**src/rtl/uart_tx_param_if.sv**
```systemverilog
// ---------------------------------------------------------------------------
// uart_tx_param_if
// Purpose : write-side handshake between a word producer and the UART
//           transmitter FIFO.
// Signals : i_data  - payload word offered by the producer (DATA_BITS wide)
//           i_valid - i_data is valid this cycle
//           o_ready - the transmitter FIFO can take a word this cycle
// Modports: master - the producer (drives i_data/i_valid, sees o_ready)
//           slave  - the transmitter (sees i_data/i_valid, drives o_ready)
// ---------------------------------------------------------------------------
interface uart_tx_param_if #(
  parameter int DATA_BITS = 8
);
  logic [DATA_BITS-1:0] i_data;
  logic                 i_valid;
  logic                 o_ready;

  modport master (output i_data, output i_valid, input o_ready);
  modport slave  (input i_data, input i_valid, output o_ready);
endinterface

```
**src/rtl/uart_tx_param.sv**
```systemverilog
// ---------------------------------------------------------------------------
// uart_tx_param
// Purpose : parameterised UART transmitter with a small input FIFO.  Words
//           are queued through a valid/ready handshake and sent as
//           start + DATA_BITS (LSB first) + optional parity + stop bit(s).
//           Frames are sent back-to-back while the FIFO holds data.
// Ports   : i_clk  - system clock, rising edge active
//           i_rst  - synchronous active-high reset
//           s_if   - write handshake (i_data, i_valid, o_ready)
//           o_tx   - registered serial line, idle high
//           o_busy - frame in flight or FIFO non-empty
// ---------------------------------------------------------------------------
module uart_tx_param #(
  parameter int CLKS_PER_BIT = 104,
  parameter int DATA_BITS    = 8,
  parameter int PARITY       = 0,
  parameter int STOP_BITS    = 1,
  parameter int FIFO_DEPTH   = 4
) (
  input  logic           i_clk,
  input  logic           i_rst,
  uart_tx_param_if.slave s_if,
  output logic           o_tx,
  output logic           o_busy
);

  localparam int CNT_W = (CLKS_PER_BIT > 1) ? $clog2(CLKS_PER_BIT) : 1;
  localparam int PTR_W = (FIFO_DEPTH > 1) ? $clog2(FIFO_DEPTH) : 1;
  localparam int CQ_W  = PTR_W + 1;
  localparam int IDX_W = 4;

  localparam logic [CNT_W-1:0] CNT_LAST  = CNT_W'(CLKS_PER_BIT - 1);
  localparam logic [CNT_W-1:0] CNT_ZERO  = {CNT_W{1'b0}};
  localparam logic [CNT_W-1:0] CNT_ONE   = CNT_W'(1);
  localparam logic [IDX_W-1:0] IDX_ZERO  = {IDX_W{1'b0}};
  localparam logic [IDX_W-1:0] IDX_ONE   = IDX_W'(1);
  localparam logic [IDX_W-1:0] DATA_LAST = IDX_W'(DATA_BITS - 1);
  localparam logic [IDX_W-1:0] STOP_LAST = IDX_W'(STOP_BITS - 1);
  localparam logic [CQ_W-1:0]  CQ_ZERO   = {CQ_W{1'b0}};
  localparam logic [CQ_W-1:0]  CQ_ONE    = CQ_W'(1);
  localparam logic [CQ_W-1:0]  CQ_FULL   = CQ_W'(FIFO_DEPTH);
  localparam logic [PTR_W-1:0] PTR_ZERO  = {PTR_W{1'b0}};
  localparam logic [PTR_W-1:0] PTR_ONE   = PTR_W'(1);

  typedef enum logic [2:0] {
    ST_IDLE   = 3'd0,
    ST_START  = 3'd1,
    ST_DATA   = 3'd2,
    ST_PARITY = 3'd3,
    ST_STOP   = 3'd4
  } state_e;

  // Parity bit of a payload word: even parity is the XOR of the bits,
  // odd parity its inverse.
  function automatic logic calc_parity(input logic [DATA_BITS-1:0] word);
    logic even_bit;
    even_bit = ^word;
    if (PARITY == 1) begin
      return ~even_bit;
    end else begin
      return even_bit;
    end
  endfunction

  state_e               state_q,   state_d;
  logic [CNT_W-1:0]     bit_cnt_q, bit_cnt_d;
  logic [IDX_W-1:0]     bit_idx_q, bit_idx_d;
  logic [DATA_BITS-1:0] shift_q,   shift_d;
  logic                 par_q,     par_d;
  logic                 tx_q,      tx_d;
  logic                 busy_q,    busy_d;
  logic                 ready_q,   ready_d;
  logic [CQ_W-1:0]      count_q,   count_d;
  logic [PTR_W-1:0]     wr_ptr_q,  wr_ptr_d;
  logic [PTR_W-1:0]     rd_ptr_q,  rd_ptr_d;
  logic [DATA_BITS-1:0] fifo_mem [FIFO_DEPTH];

  logic                 push_s;
  logic                 pop_s;
  logic                 bit_end_s;
  logic [DATA_BITS-1:0] head_s;

  // Next-state logic: FSM sequencing, FIFO pointers/count and output levels.
  always_comb begin
    state_d   = state_q;
    bit_cnt_d = bit_cnt_q;
    bit_idx_d = bit_idx_q;
    shift_d   = shift_q;
    par_d     = par_q;
    pop_s     = 1'b0;
    head_s    = fifo_mem[rd_ptr_q];
    bit_end_s = (bit_cnt_q == CNT_LAST);
    // Acceptance uses the registered ready only, never a same-cycle pop.
    push_s    = s_if.i_valid & ready_q;

    case (state_q)
      ST_IDLE: begin
        bit_cnt_d = CNT_ZERO;
        if (count_q != CQ_ZERO) begin
          pop_s     = 1'b1;
          state_d   = ST_START;
          bit_idx_d = IDX_ZERO;
          shift_d   = head_s;
          par_d     = calc_parity(head_s);
        end else begin
          state_d = ST_IDLE;
        end
      end
      ST_START: begin
        if (bit_end_s) begin
          state_d   = ST_DATA;
          bit_cnt_d = CNT_ZERO;
          bit_idx_d = IDX_ZERO;
        end else begin
          bit_cnt_d = bit_cnt_q + CNT_ONE;
        end
      end
      ST_DATA: begin
        if (bit_end_s) begin
          bit_cnt_d = CNT_ZERO;
          if (bit_idx_q == DATA_LAST) begin
            bit_idx_d = IDX_ZERO;
            if (PARITY != 0) begin
              state_d = ST_PARITY;
            end else begin
              state_d = ST_STOP;
            end
          end else begin
            bit_idx_d = bit_idx_q + IDX_ONE;
            shift_d   = shift_q >> 1;
          end
        end else begin
          bit_cnt_d = bit_cnt_q + CNT_ONE;
        end
      end
      ST_PARITY: begin
        if (bit_end_s) begin
          state_d   = ST_STOP;
          bit_cnt_d = CNT_ZERO;
          bit_idx_d = IDX_ZERO;
        end else begin
          bit_cnt_d = bit_cnt_q + CNT_ONE;
        end
      end
      ST_STOP: begin
        if (bit_end_s) begin
          bit_cnt_d = CNT_ZERO;
          if (bit_idx_q == STOP_LAST) begin
            bit_idx_d = IDX_ZERO;
            // Chain straight into the next frame when data is waiting.
            if (count_q != CQ_ZERO) begin
              pop_s   = 1'b1;
              state_d = ST_START;
              shift_d = head_s;
              par_d   = calc_parity(head_s);
            end else begin
              state_d = ST_IDLE;
            end
          end else begin
            bit_idx_d = bit_idx_q + IDX_ONE;
          end
        end else begin
          bit_cnt_d = bit_cnt_q + CNT_ONE;
        end
      end
      default: begin
        state_d   = ST_IDLE;
        bit_cnt_d = CNT_ZERO;
        bit_idx_d = IDX_ZERO;
      end
    endcase

    // Pointers wrap naturally because FIFO_DEPTH is a power of two.
    if (push_s) begin
      wr_ptr_d = wr_ptr_q + PTR_ONE;
    end else begin
      wr_ptr_d = wr_ptr_q;
    end
    if (pop_s) begin
      rd_ptr_d = rd_ptr_q + PTR_ONE;
    end else begin
      rd_ptr_d = rd_ptr_q;
    end
    case ({push_s, pop_s})
      2'b10:   count_d = count_q + CQ_ONE;
      2'b01:   count_d = count_q - CQ_ONE;
      default: count_d = count_q;
    endcase

    // The line level follows the registered state, so o_tx trails the
    // state register by one cycle.
    case (state_q)
      ST_IDLE:   tx_d = 1'b1;
      ST_START:  tx_d = 1'b0;
      ST_DATA:   tx_d = shift_q[0];
      ST_PARITY: tx_d = par_q;
      ST_STOP:   tx_d = 1'b1;
      default:   tx_d = 1'b1;
    endcase

    busy_d  = (state_d != ST_IDLE) || (count_d != CQ_ZERO);
    ready_d = (count_d != CQ_FULL);
  end

  // FSM, FIFO bookkeeping and registered outputs.
  always_ff @(posedge i_clk) begin
    if (i_rst) begin
      state_q   <= ST_IDLE;
      bit_cnt_q <= CNT_ZERO;
      bit_idx_q <= IDX_ZERO;
      shift_q   <= {DATA_BITS{1'b0}};
      par_q     <= 1'b0;
      tx_q      <= 1'b1;
      busy_q    <= 1'b0;
      ready_q   <= 1'b1;
      count_q   <= CQ_ZERO;
      wr_ptr_q  <= PTR_ZERO;
      rd_ptr_q  <= PTR_ZERO;
    end else begin
      state_q   <= state_d;
      bit_cnt_q <= bit_cnt_d;
      bit_idx_q <= bit_idx_d;
      shift_q   <= shift_d;
      par_q     <= par_d;
      tx_q      <= tx_d;
      busy_q    <= busy_d;
      ready_q   <= ready_d;
      count_q   <= count_d;
      wr_ptr_q  <= wr_ptr_d;
      rd_ptr_q  <= rd_ptr_d;
    end
  end

  // FIFO storage; contents are meaningless once count/pointers are reset.
  always_ff @(posedge i_clk) begin
    if (push_s && !i_rst) begin
      fifo_mem[wr_ptr_q] <= s_if.i_data;
    end else begin
      fifo_mem[wr_ptr_q] <= fifo_mem[wr_ptr_q];
    end
  end

  assign o_tx         = tx_q;
  assign o_busy       = busy_q;
  assign s_if.o_ready = ready_q;

endmodule

```
**src/flat_wrapper.sv**
```systemverilog
// flat-port wrapper written by rule: the top's interface ports become plain ports
module uart_tx_param_flat 
#(
  parameter int CLKS_PER_BIT = 104,
  parameter int DATA_BITS    = 8,
  parameter int PARITY       = 0,
  parameter int STOP_BITS    = 1,
  parameter int FIFO_DEPTH   = 4
)
  (i_clk, i_rst, o_tx, o_busy, s_if_i_data, s_if_i_valid, s_if_o_ready);
  uart_tx_param_if #(.DATA_BITS(DATA_BITS)) s_if_i ();
  input  logic i_clk;
  input  logic i_rst;
  output logic o_tx;
  output logic o_busy;
  input wire logic [$bits(s_if_i.i_data)-1:0] s_if_i_data;
  input wire logic [$bits(s_if_i.i_valid)-1:0] s_if_i_valid;
  output wire logic [$bits(s_if_i.o_ready)-1:0] s_if_o_ready;
  assign s_if_i.i_data = s_if_i_data;
  assign s_if_i.i_valid = s_if_i_valid;
  assign s_if_o_ready = s_if_i.o_ready;
  uart_tx_param #(.CLKS_PER_BIT(CLKS_PER_BIT), .DATA_BITS(DATA_BITS), .PARITY(PARITY), .STOP_BITS(STOP_BITS), .FIFO_DEPTH(FIFO_DEPTH)) u_core (.i_clk(i_clk), .i_rst(i_rst), .s_if(s_if_i), .o_tx(o_tx), .o_busy(o_busy));
endmodule
```
**config.mk**
```make
export PLATFORM = ihp-sg13g2
export DESIGN_NAME = uart_tx_param_flat
export DESIGN_NICKNAME = d
export VERILOG_FILES = /design/src/rtl/uart_tx_param_if.sv /design/src/rtl/uart_tx_param.sv /design/src/flat_wrapper.sv
export SDC_FILE = /design/constraint.sdc
export NUM_CORES = 1
export LEC_CHECK = 0
export BUFFER_PORTS_ARGS = -buffer_cell sg13g2_buf_2
export CORE_MARGIN = 30
export CORE_UTILIZATION = 45
export DETAILED_ROUTE_END_ITERATION = 7
export HOLD_SLACK_MARGIN = 0.12
export SYNTH_ARGS = -nofsm -noshare
export SYNTH_HDL_FRONTEND = slang
export SYNTH_SLANG_ARGS = --single-unit
```
**constraint.sdc**
```tcl
create_clock -name i_clk -period 3.9 [get_ports i_clk]
set_input_delay 0.39 -clock i_clk [delete_from_list [all_inputs] [get_ports i_clk]]
set_output_delay 0.39 -clock i_clk [all_outputs]
set_load 0.02 [all_outputs]
```
Word level (Yosys, flattened, before mapping). Memories as Yosys holds them, arrays and structs flattened. A register that Yosys moved wholly into a read port is not among the register bits. Index checks and enable logic that the tools add are counted.

Bits in registers: 33. Bits in latches: 0. Memory bits (writable): 32. Bits in read-only memories: 0. Input bits: 11. Output and inout port bits: 3. Logic and storage cells: 92. Memories kept: 1.

Memory list: u_core.fifo_mem (words 4, bits a word 8, rd ports 1, clocked after Yosys merged registers in 1, write ports 1, RTL line uart_tx_param.sv:76) `logic [DATA_BITS-1:0] fifo_mem [FIFO_DEPTH];`.

$add $sub $neg: 6. Multiply operators: 0. Divide/modulo/power cells: 0. Magnitude comparators: 0. Equality and inequality tests: 16. Shifts and indexed selects: 0. Multiplexer cells: 37. Bitwise gates (word level): 3. Reduce and logical (&&, ||, !) cells: 18.

Operator list (number): 8-bit 2-to-1 mux (6); 4-bit 2-to-1 mux (6); 8-bit case mux with 3 select lines (1); 3-bit 2-to-1 mux (6); 4-bit case mux with 4 select lines (1); 3-bit case mux with 5 select lines (1); 3-bit nonzero test (4); 1-bit 2-to-1 mux (10); 2-bit by 1-bit != test with 1-bit output, second input constant (5); 8-bit parity (1); 7-bit by 1-bit adder with 7-bit output, second input constant (1); 7-bit == test, second input constant (1); 3-bit by 2-bit == test with 1-bit output, second input constant (2); 3-bit case mux with 2 select lines (1); 5-bit AND reduction (1); 2-bit by 1-bit adder with 2-bit output, second input constant (2); 4-bit by 1-bit adder with 4-bit output, second input constant (1); 4-bit by 3-bit == test with 1-bit output, second input constant (1); 4-bit zero test (1); 2-bit 2-to-1 mux (2); 1-bit case mux with 2 select lines (2); 4-bit AND reduction (1); 4-bit OR reduction (1); 3-bit by 1-bit adder with 3-bit output, second input constant (1); 21 further kinds (21).

Longest topological paths before layout. Gate-level depths: netlist (run 1).

Word-level depth: 9. Depth in mapped cells: 8. Mapped depth without buffers: 6.

Worst setup path before layout (run 1). Ideal clock, no wire load.

Path type: input to register. Start point: input s_if_i_valid. End point: memory u_core.fifo_mem[1][0]. Library setup time: 0.122 ns. Arrival time: 1.167 ns. Required time: 3.778 ns. Path slack: 2.611 ns. Stages on the path: 5. Buffers on the path: 0. Cells stage by stage: nand2_1 > nor2_1 > nand2_1 > nor2_1 > mux2_1.

Longest elaborated chain between the ends: 5. Elaborated cells between the ends (all ways): 7. Those cells by class: 3 x mux; 2 x bitwise; 2 x reduce/logical.

RTL lines: from (decl) (RTL line flat_wrapper.sv:17) `input wire logic [$bits(s_if_i.i_valid)-1:0] s_if_i_valid;`; 1-bit bitwise AND * (RTL line uart_tx_param.sv:94) `push_s = s_if.i_valid & ready_q;`; 1-bit logical AND * (RTL line uart_tx_param.sv:236) `if (push_s && !i_rst) begin`; 1-bit 2-to-1 mux (on tied branches) (RTL line uart_tx_param.sv:236, uart_tx_param.sv:239); 1-bit 2-to-1 mux (implied by the code) / 2-bit AND reduction (equally long branches); 1-bit bitwise OR (no line) *; to (decl) (RTL line uart_tx_param.sv:76).

Every way passes the cells marked *; elsewhere a longest branch is shown, timed or not.

Worst setup path after layout (run 1).
Start point: register u_core.state_q[1]. End point: register u_core.shift_q[3].

Longest elaborated chain between the ends: 3. Elaborated cells between the ends (all ways): 10. Those cells by class: 6 x eq/ne; 1 x mux; 3 x reduce/logical.

RTL lines: from (decl) (RTL line uart_tx_param.sv:65) `state_e state_q, state_d;`; from (signal assigned) (RTL line uart_tx_param.sv:220) `state_q <= state_d;`; 3-bit by 2-bit == test with 1-bit output, or another cell as far along (RTL line uart_tx_param.sv:96) `case (state_q)`; 2-bit by 1-bit != test with 1-bit output (no line), or another cell as far along; 5-bit AND reduction (no line); to (signal assigned) (RTL line uart_tx_param.sv:211) `shift_q <= {DATA_BITS{1'b0}};`; to (signal assigned) (RTL line uart_tx_param.sv:223) `shift_q <= shift_d;`; to (decl) (RTL line uart_tx_param.sv:68) `logic [DATA_BITS-1:0] shift_q, shift_d;`.

Parallel ways exist; a longest one is shown, timed or not. A chain may end at the register's enable or synchronous reset.

==> results.md, run 1 <==
* Pin count of the biggest net entering global routing at 17
* Metal2 WL at 4660 µm
* F_max at 660 MHz
* Hold Path Class: in -> reg
* Tightest Pin Transition at 616 ps
* DRT Pass-1 Iters at 4
* Final setup viols at 0
* Hold slack at around 270 ps
* Final Util at between 50 and 60%
* CP Capture Type: flop
* Outcome: finished, violations left
* Number of global-route vias before repair at ~2300
* Relative slew margins at 75.5%
* Final Cycle Share at 38.9%
* Ports at 14
* Distinct cells, synth at 32
* Most frequent cells in the layout: 67 x dfrbpq_1, 67 x tiehi, 41 x mux2_1, 26 x nor2_1, 23 x nand2_1
* CTS hold repair buffers at 0
* Violations in the final reports: max-fanout violations
* Slew Limit Fails at 0
* Clock sinks at 67
* Mean number of vias per cell at ~5.5
* Total Power at 0.00243 W
* Grt ovf at 0
* Post-CTS Setup Bufs at 0
* Yosys top cell area share at 54.7%
* CP arrival at 1730 ps
* # rows at 30
* DRT Wirelength at ~8400 µm
* Metal3 routed WL at 3610 µm
* Max-fanout violation count at 1
* Largest cells by area after synthesis: dfrbpq_1 55%, mux2_1 12%, mux4_1 5.1%
* Critical path class: reg -> reg
* Worst Path Required at 4110 ps
* Port bufs at 13
* Routed Metal4 length at 101 µm
* Crit path max fanout at 8
* Mapped Cells at 286
* Fraction of layout cells with a size suffix above 1 at 9.21%
* Max Root-Sink Buffers at 2
* Avg WL per Cell at roughly 21 µm
* Max Cap Violations at 0
* All-Layer GR Usage at under 10%
* Final hold vios at 0
* Post-DP HPWL at 6140 µm
* PD cells at ~350 nW/µm²
* Final-stage net count at 391
* Initial antenna violation count at 0
* Yosys Warn Count at 1
* First-pass GRT wire length at 13700 µm
* Root buffer cell: buf_4
* ANT cells at 0
* Post-synthesis sequential area ratio at a little over half
* Leak at 414 nW
* Cts repair resizes at 0
* Startpoint Class: flop
* Synthesized area per cell at ~21 µm²
* Syn-to-layout area delta at 16.5%
* RSZ-0062 raised after global routing: no
* DIE AREA at 30800 µm²
* Initial Util at roughly 46%
* Synth area leader: dfrbpq_1
* CTS Buf Count at 17
* Layout Skew at 2.54 ps
* Horiz. Die Dim at roughly 180 µm
* Mapped Area at roughly 6000 µm²
* Setup_tns at 0 ps
* Core ar. at 13100 µm²
* DRC at 0
* Antenna Violating Nets Remaining at 0
* Register bit total from synthesis at 67
* Min Tclk post-route at 1520 ps
* CTS tree: built
* Via Count at 2159
* Worst-path clk slew at 30 ps
* Tap Cells at 0
* Die Span Y at 175 µm
* Htree depth at 4
* Global placer's final weighted congestion at 0.472
* Clock Latency Late Sink at 330 ps
* VDD IR-drop max at 2170 µV
* Initial DRC Count at 94
==> cell usage after synthesis, drive strengths merged <==
| master | n |
|---|---|
| xor2 | 5 |
| nand2 | 23 |
| o21ai | 11 |
| buf | 12 |
| xnor2 | 15 |
| dfrbpq | 67 |
| a221oi | 2 |
| nand3b | 1 |
| inv | 3 |
| nor2 | 27 |
| nand2b | 13 |
| mux4 | 8 |
| a21oi | 18 |
| and3 | 5 |
| or2 | 6 |
| nor2b | 6 |
| and2 | 4 |
| or4 | 2 |
| tiehi | 1 |
| nor3 | 2 |
| a22oi | 2 |
| mux2 | 42 |
| a21o | 1 |
| nand4 | 3 |
| nand3 | 5 |
| nor4 | 2 |
==> layout make-up <==
cell class                      count  area, µm²
Sequential cell                    67       3280
Clock inverter                     13       70.8
Clock buffer                       17        392
Multi-Input combinational cell    203       2570
Inverter                            3       16.3
Timing Repair Buffer               21        176
Tie cell                           67        486
Fill cell                         717       6070
==> metal layers <==
metal / vias to the layer above / GRT usage, % / part of all wire (%)
Metal1: 1189 / - / -
Metal2: 952 / 9.99 / 56
Metal3: 18 / 6.30 / 43
Metal4: 0 / 0 / 1.2
Metal5: - / 0 / 0
==> worst paths after layout <==
check,from,end,slack [ps],depth (start not counted)
worst max-delay path,u_core.state_q[1],u_core.shift_q[3],2380,8
worst min-delay path,s_if_i_data[5],u_core.fifo_mem[2][5],270,2
worst max register to register,u_core.state_q[1],u_core.shift_q[3],2380,8
worst min register to register,u_core.shift_q[6],u_core.shift_q[6],300,2
==> sequential cells by signal, indices dropped and copies added, names as in the netlist, named ones only <==
register / flops
u_core.bit_cnt_q: 7
u_core.bit_idx_q: 4
u_core.count_q: 3
u_core.fifo_mem: 32
u_core.o_busy: 1
u_core.o_tx: 1
u_core.par_q: 1
u_core.rd_ptr_q: 2
u_core.s_if.o_ready: 1
u_core.shift_q: 8
u_core.state_q: 3
u_core.wr_ptr_q: 2
==> cell families (layout without fill, tap and decap cells) <==
family | Yosys count | after routing | share of synthesized area, %
other | 1 | 67 | 0.121
flip-flops | 67 | 67 | 54.7
buffers and inverters | 15 | 54 | 2.36
AO/OA/AOI/OAI | 34 | 34 | 5.53
AND/OR/NAND/NOR | 99 | 99 | 14.6
XOR/XNOR | 20 | 20 | 4.84
multiplexers | 50 | 50 | 17.8
==> power breakdown <==
part	switching [W]	internal, W
clock	0.000197	0.000319
combinational	0.000245	0.000338
sequential	0.0000982	0.00123
==> critical path: stages (launching register included) <==
cell      delay, ps
dfrbpq_1        220
nor2_2          140
o21ai_1         200
or2_1           150
a221oi_1        170
buf_1           180
buf_1           170
nand2b_1        110
a21oi_1          50
==> through the flow <==
step,std cells,setup slack (ps),cell area [µm²]
final,391,2380,6990
after global routing,391,2230,6990
after CTS,391,2380,6990
after detailed placement,361,2310,6530
after global placement,361,2330,6530
after floorplan,352,2610,6480
No activity file was read; power rests on OpenSTA's default activity.
==> inputs of run 2 (changes only) <==
Clock period 3.9 ns to 1.4 ns, I/O delays scaled along.
==> run 2 against run 1 <==
Net effect: the flow still finishes with violations (max-fanout violations); critical path depth is 1 lower; sequential power grew to 2.7 times the previous value; setup slack worse by 2300 ps; clock skew is 2.6 ps higher; fmax is 15% higher; non-clock buffer count is 33 higher; routed wire length is 8.0% higher; hold slack worse by 100 ps; combinational power grew to 3.2 times the previous value; core utilization is 2.7 points higher; critical path type unchanged; critical endpoint is now u_core.o_busy.
==> results.md, run 2 (synthesis gave the netlist of run 1 again) <==
* Outcome: finished, violations left
* Violations in the final reports: max-fanout violations
* Horiz. Die Dim at 175 µm (unchanged)
* CTS tree: built
* Metal3 routed WL at 3730 µm (+3.4%)
* Most frequent cells in the layout: 67 x dfrbpq_1, 67 x tiehi, 41 x mux2_1, 25 x nor2_1
* Initial DRC Count at 104 (+11%)
* Final hold vios at 0 (unchanged)
* Reg2reg path depth at 7 (-1)
* Worst-path clk slew at 30 ps (about the same)
* Max-fanout violation count at 1 (unchanged)
* Avg WL per Cell at 21.3 µm (-0.45%)
* Final setup viols at 0 (unchanged)
* PD cells at 950 nW/µm² (+170%)
* Fraction of layout cells with a size suffix above 1 at 10.8% (+1.6 points)
* Max Root-Sink Buffers at 2 (unchanged)
* Port bufs at 13 (unchanged)
* Routed Metal4 length at 134 µm (+33%)
* Cell family with most CP delay: simple AND/OR/NAND/NOR gates
* Layout Skew at 5.14 ps (+2.60 ps)
* Initial antenna violation count at 0 (unchanged)
* Worst setup startpoint: u_core.bit_idx_q[2]
* Number of global-route vias before repair at 2338 (+3.2%)
* Flip-flop count of the largest register after layout at 32 (unchanged)
* Final Util at 56.2% (+2.7 points)
* Metal2 WL at 5170 µm (+11%)
* Total Power at 0.00697 W (+190%)
* Critical path class: reg -> reg
* Via Count at 2280 (+5.6%)
* Top reg by flops: u_core.fifo_mem
* Clock Latency Late Sink at 330 ps (about the same)
* ANT cells at 0 (unchanged)
* Slew Limit Fails at 0 (unchanged)
* Clock sinks at 67 (unchanged)
* Core ar. at 13100 µm² (unchanged)
* # rows at 30 (unchanged)
* Htree depth at 4 (unchanged)
* Crit path max fanout at 4 (-4)
* Die Span Y at 175 µm (unchanged)
* Worst path cell trace: nor4_2 > nand4_1 > buf_2 > a221oi_1 > a22oi_1 > mux2_2 > or2_1
* F_max at 759 MHz (+15%)
* Top Registers: u_core.fifo_mem x32, u_core.shift_q x8, u_core.bit_cnt_q x7
* CP Capture Type: flop
* Reg2Reg Capture Point: u_core.o_busy
* RSZ-0062 raised after global routing: yes
* Ports at 14 (unchanged)
* Reg-to-reg startpoint: u_core.bit_idx_q[2]
* DP Worst Slack at 64.3 ps (-2240 ps)
* DRT Wirelength at 9040 µm (+8.0%)
* Relative slew margins at 89.0% (+14 points)
* Worst Path Required at 1620 ps (-2490 ps)
* DIE AREA at 30800 µm² (unchanged)
* DRT Pass-1 Iters at 4 (unchanged)
* Uppermost layer routed: Metal4
* Max Cap Violations at 0 (unchanged)
* Final setup margin at 81.9 ps (-2300 ps)
* Pin count of the biggest net entering global routing at 17 (unchanged)
* Final-stage net count at 424 (+8.4%)
* Hold slack at 165 ps (-105 ps)
* Mean number of vias per cell at 5.38 (-2.6%)
* Tap Cells at 0 (unchanged)
* Slowest cell on crit path: dfrbpq_1
* Startpoint Class: flop
* Worst setup endpoint: u_core.o_busy
* Critical path depth at 7 (-1)
* Hold Path Class: in -> reg
* Syn-to-layout area delta at 22.3%
* Grt ovf at 0 (unchanged)
* Post-DP HPWL at 6450 µm (+5.1%)
* Crit-path max cell delay at 200 ps (-20 ps)
* Buf+Inv Stages, Crit Path at 1 (-1)
* Initial Util at 45.9% (unchanged)
* DRC at 0 (unchanged)
* All-Layer GR Usage at 4.20% (+0.23 points)
* Setup_tns at 0 ps (unchanged)
* Setup slack, reg-to-reg at 80 ps (-2300 ps)
* Global placer's final weighted congestion at 0.470 (-0.49%)
* Root buffer cell: buf_4
* First-pass GRT wire length at 14700 µm (+7.2%)
* VDD IR-drop max at 10500 µV (+390%)
* Min Tclk post-route at 1320 ps (-197 ps)
* Antenna Violating Nets Remaining at 0 (unchanged)
* Leak at 396 nW (-4.2%)
* Tightest Pin Transition at 276 ps (-339 ps)
* CP arrival at 1540 ps (-190 ps)
* CTS Buf Count at 17 (unchanged)
* Final Cycle Share at 94.2% (+55 points)
## run 2: how the worst min path moves through the flow
| stage | from | end | slack (ps) | cells past startpoint |
|---|---|---|---|---|
| 2_1_floorplan | i_rst | u_core.shift_q[2] | 260 | 2 |
| 3_3_place_gp | u_core.bit_cnt_q[0] | u_core.bit_cnt_q[0] | 280 | 1 |
| 5_1_grt | s_if_i_valid | u_core.wr_ptr_q[0] | 190 | 4 |
| 3_5_place_dp | u_core.shift_q[6] | u_core.shift_q[6] | 290 | 2 |
| 4_1_cts | s_if_i_valid | u_core.wr_ptr_q[0] | 160 | 4 |
| 6_report | s_if_i_valid | u_core.wr_ptr_q[0] | 160 | 4 |
## run 2: timing repair
| item | 4_1_cts | 5_1_grt |
|---|---|---|
| setup endpoints to repair | 0 | 9 |
| hold buffers | 9 | 0 |
| gates resized for setup | 0 | 2 |
| hold endpoints to repair | 36 | 0 |
| setup buffers | 0 | 10 |
## run 2: final cells by class
type	count	area, µm²
Sequential cell	67	3280
Clock buffer	17	392
Inverter	3	16.3
Tie cell	67	486
Clock inverter	13	70.8
Timing Repair Buffer	54	519
Multi-Input combinational cell	203	2570
Fill cell	707	5720
## run 2: worst min-delay path, cell delays in order
cell and delay, ps:
buf_2 70, and2_1 130, xnor2_1 90, nor2_1 30
## run 2: report_power, final
group / switching (W) / internal, W
Sequential: 0.000218 / 0.00344
Combinational: 0.000808 / 0.00107
Clock: 0.000554 / 0.000888
## run 2: layer usage
layer,global-route usage [%],vias up
Metal5,0,-
Metal4,0,0
Metal3,6.56,31
Metal2,10.7,986
Metal1,-,1263
## run 2: stage by stage
step           cell area [µm²]  instances
2_1_floorplan             6480        352
3_3_place_gp              6650        375
3_5_place_dp              6650        375
4_1_cts                   7260        414
5_1_grt                   7340        424
6_report                  7340        424
==> inputs of run 3 (changes only) <==
--- a/config.mk
+++ b/config.mk
@@ -12,2 +12,3 @@
 export HOLD_SLACK_MARGIN = 0.12
+export PLACE_DENSITY = 0.66
 export SYNTH_ARGS = -nofsm -noshare
==> constraint.sdc (replaced) <==
create_clock -name i_clk -period 1.2 [get_ports i_clk]
set_input_delay 0.06 -clock i_clk [delete_from_list [all_inputs] [get_ports i_clk]]
set_output_delay 0.06 -clock i_clk [all_outputs]
set_load 0.02 [all_outputs]
==> run 3 against run 2 <==
Net effect: the flow finishes with violations (max-fanout violations, negative setup slack); routed wire length is 3.6% higher; global-route usage hardly changed; count of clock-buffer cells in the layout stayed put; register-to-register slack worse by 210 ps; sequential cell count stayed put; hold slack worse by 37 ps; clock skew is 2.5 ps lower; clock power is 17% higher; core utilization is 2.7 points higher; cell count is 6.4% higher; sequential power is 17% higher; critical path depth stayed put.
==> results.md, run 3 (synthesis gave the netlist of run 1 again) <==
* Initial Util at 45.9% (unchanged)
* RSZ-0062 raised after global routing: yes
* Worst Path Required at 1420 ps (-200 ps)
* CP arrival at 1540 ps (about the same)
* Slew Limit Fails at 0 (unchanged)
* Placed insts at 402 (+7.2%)
* Clock sinks at 67 (unchanged)
* DP Worst Slack at -142 ps (-206 ps)
* Ports at 14 (unchanged)
* Slowest cell on crit path: dfrbpq_2
* VDD IR-drop max at 9270 µV (-12%)
* Core ar. at 13100 µm² (unchanged)
* Hold Path Class: in -> reg
* All-Layer GR Usage at 4.24% (+0.032 points)
* Layout Cells excl Fill at 451 (+6.4%)
* CTS Buf Count at 17 (unchanged)
* Violations in the final reports: max-fanout violations, negative setup slack
* Clock Latency Late Sink at 330 ps (about the same)
* Port bufs at 13 (unchanged)
* Max Root-Sink Buffers at 2 (unchanged)
* Antenna Violating Nets Remaining at 0 (unchanged)
* Max-fanout violation count at 1 (unchanged)
* WHS Endpoint: u_core.par_q
* PD cells at 1090 nW/µm² (+14%)
* Final-stage net count at 451 (+6.4%)
* Top reg by flops: u_core.fifo_mem
* Avg WL per Cell at 20.8 µm (-2.6%)
* Reg2Reg Capture Point: u_core.o_busy
* Final hold vios at 0 (unchanged)
* Fraction of layout cells with a size suffix above 1 at 16.4% (+5.6 points)
* Final Util at 58.9% (+2.7 points)
* FILL cells at 706 (-0.14%)
* Pin count of the biggest net entering global routing at 17 (unchanged)
* Initial antenna violation count at 0 (unchanged)
* Tightest Pin Transition at 260 ps (-15.9 ps)
* Htree depth at 4 (unchanged)
* Horiz. Die Dim at 175 µm (unchanged)
* Via Count at 2367 (+3.8%)
* DRT Wirelength at 9370 µm (+3.6%)
* Top Registers: u_core.fifo_mem x32, u_core.shift_q x8, u_core.bit_cnt_q x7
* DRT Pass-1 Iters at 5 (+1)
* Final Cycle Share at 110% (+16 points)
* Layout Skew at 2.68 ps (-2.46 ps)
* Mean number of vias per cell at 5.25 (-2.4%)
* Worst path cell trace: nor4_2 > nand4_1 > buf_4 > a221oi_1 > a22oi_1 > mux2_2 > or2_1
* Syn-to-layout area delta at 28.2%
* Post-DP HPWL at 6590 µm (+2.1%)
* Root buffer cell: buf_4
* Tap Cells at 0 (unchanged)
* Max Cap Violations at 0 (unchanged)
* Leak at 376 nW (-5.1%)
* Crit-path max cell delay at 190 ps (about the same)
* F_max at 755 MHz (-0.46%)
* CP Capture Type: flop
* Min Tclk post-route at 1320 ps (+6.08 ps)
* Outcome: finished, violations left
* Die Span Y at 175 µm (unchanged)
* Hold path depth at 5 (+1)
* Critical path class: reg -> reg
* Initial DRC Count at 122 (+17%)
* DRC at 0 (unchanged)
* Reg-to-reg startpoint: u_core.bit_idx_q[1]
* Flip-flop count of the largest register after layout at 32 (unchanged)
* Hold path startpoint: i_rst
* ANT cells at 0 (unchanged)
* Setup slack, reg-to-reg at -120 ps (-210 ps)
* Startpoint Class: flop
* # rows at 30 (unchanged)
* CTS tree: built
* DIE AREA at 30800 µm² (unchanged)
* Commonest non-fill, non-tap cell in the layout: tiehi
* Grt ovf at 0 (unchanged)
* Reg2reg path depth at 7 (unchanged)
* Number of global-route vias before repair at 2500 (+6.9%)
* First-pass GRT wire length at 15000 µm (+2.3%)
* Crit path max fanout at 4 (unchanged)
* Most frequent cells in the layout: 67 x tiehi, 61 x dfrbpq_1, 41 x mux2_1, 36 x buf_1, 28 x buf_2
* Final setup margin at -124 ps (-206 ps)
* Final setup viols at 15 (+15)
* Hold slack at 128 ps (-36.5 ps)
* Worst-path clk slew at 30 ps (about the same)
* Relative slew margins at 89.6% (+0.63 points)
* Global placer's final weighted congestion at 0.473 (+0.70%)
[run 3: cell types whose count changed in the layout (fill, tap and decap cells not counted), moves of 2 or more]
cell	previous run	this run
nand2_1	23	18
dfrbpq_2	0	6
a21oi_2	1	4
dfrbpq_1	67	61
dlygate4sd3_1	9	11
buf_1	23	36
buf_8	16	20
nand2_2	0	5
a21oi_1	17	14
buf_2	21	28
[run 3: worst max-delay path by stage]
stage,start,cells after the start,end,slack (ps)
final,u_core.bit_idx_q[1],7,u_core.o_busy,-120
after detailed placement,u_core.bit_idx_q[2],7,u_core.o_busy,-140
after global placement,u_core.bit_idx_q[2],7,u_core.o_busy,-90
after global routing,u_core.bit_idx_q[1],7,u_core.o_busy,-240
after floorplan,u_core.bit_cnt_q[1],7,u_core.o_busy,-60
after CTS,u_core.bit_idx_q[1],7,u_core.o_busy,-120
[run 3: metal layers]
layer   wire length [µm]  global-route usage (%)  share of wire (%)  vias up
Metal2              5470                    10.8                 58     1027
Metal4                98                       0                1.0        0
Metal1                 -                       -                  -     1313
Metal3              3800                    6.57                 41       27
Metal5                 0                       0                  0        -
[run 3: critical path: cells and delay by family, from the launching register on]
family | cells | cell delay [ps]
simple gates | 3 | 420
compound gates | 2 | 310
flops | 1 | 190
mux | 1 | 170
buf+inv | 1 | 120
[run 3: area by class of cell]
| type | instances | area [µm²] | area share, % |
|---|---|---|---|
| clock buffer | 17 | 392 | 5.09 |
| clock inverter | 13 | 70.8 | 0.920 |
| inverter | 3 | 16.3 | 0.212 |
| multi-input combinational | 203 | 2620 | 34.0 |
| sequential | 67 | 3290 | 42.8 |
| tie | 67 | 486 | 6.32 |
| timing repair buffer | 81 | 818 | 10.6 |
[run 3: report_power, final]
part | total, W | internal, W | switching (W)
Clock | 0.00168 | 0.00104 | 0.000642
Sequential | 0.00426 | 0.00402 | 0.000245
Combinational | 0.00241 | 0.00140 | 0.00101
Total | 0.00835 | 0.00645 | 0.00190
[run 3: through the flow]
stage	power, W	cell area (µm²)	setup TNS, ps
2_1_floorplan	0.00591	6500	-58.0
3_3_place_gp	0.00645	6910	-372
3_5_place_dp	0.00651	6910	-641
4_1_cts	0.00828	7600	-367
5_1_grt	0.00876	7690	-2220
6_report	0.00835	7690	-392
[run 3: repair_timing]
item	in CTS	in global routing
pin swaps	8	10
setup buffers	6	4
gates resized for setup	6	18
setup endpoints to repair	18	23
endpoints found under the hold margin	39	0
cloned	0	0
hold buffers	11	0
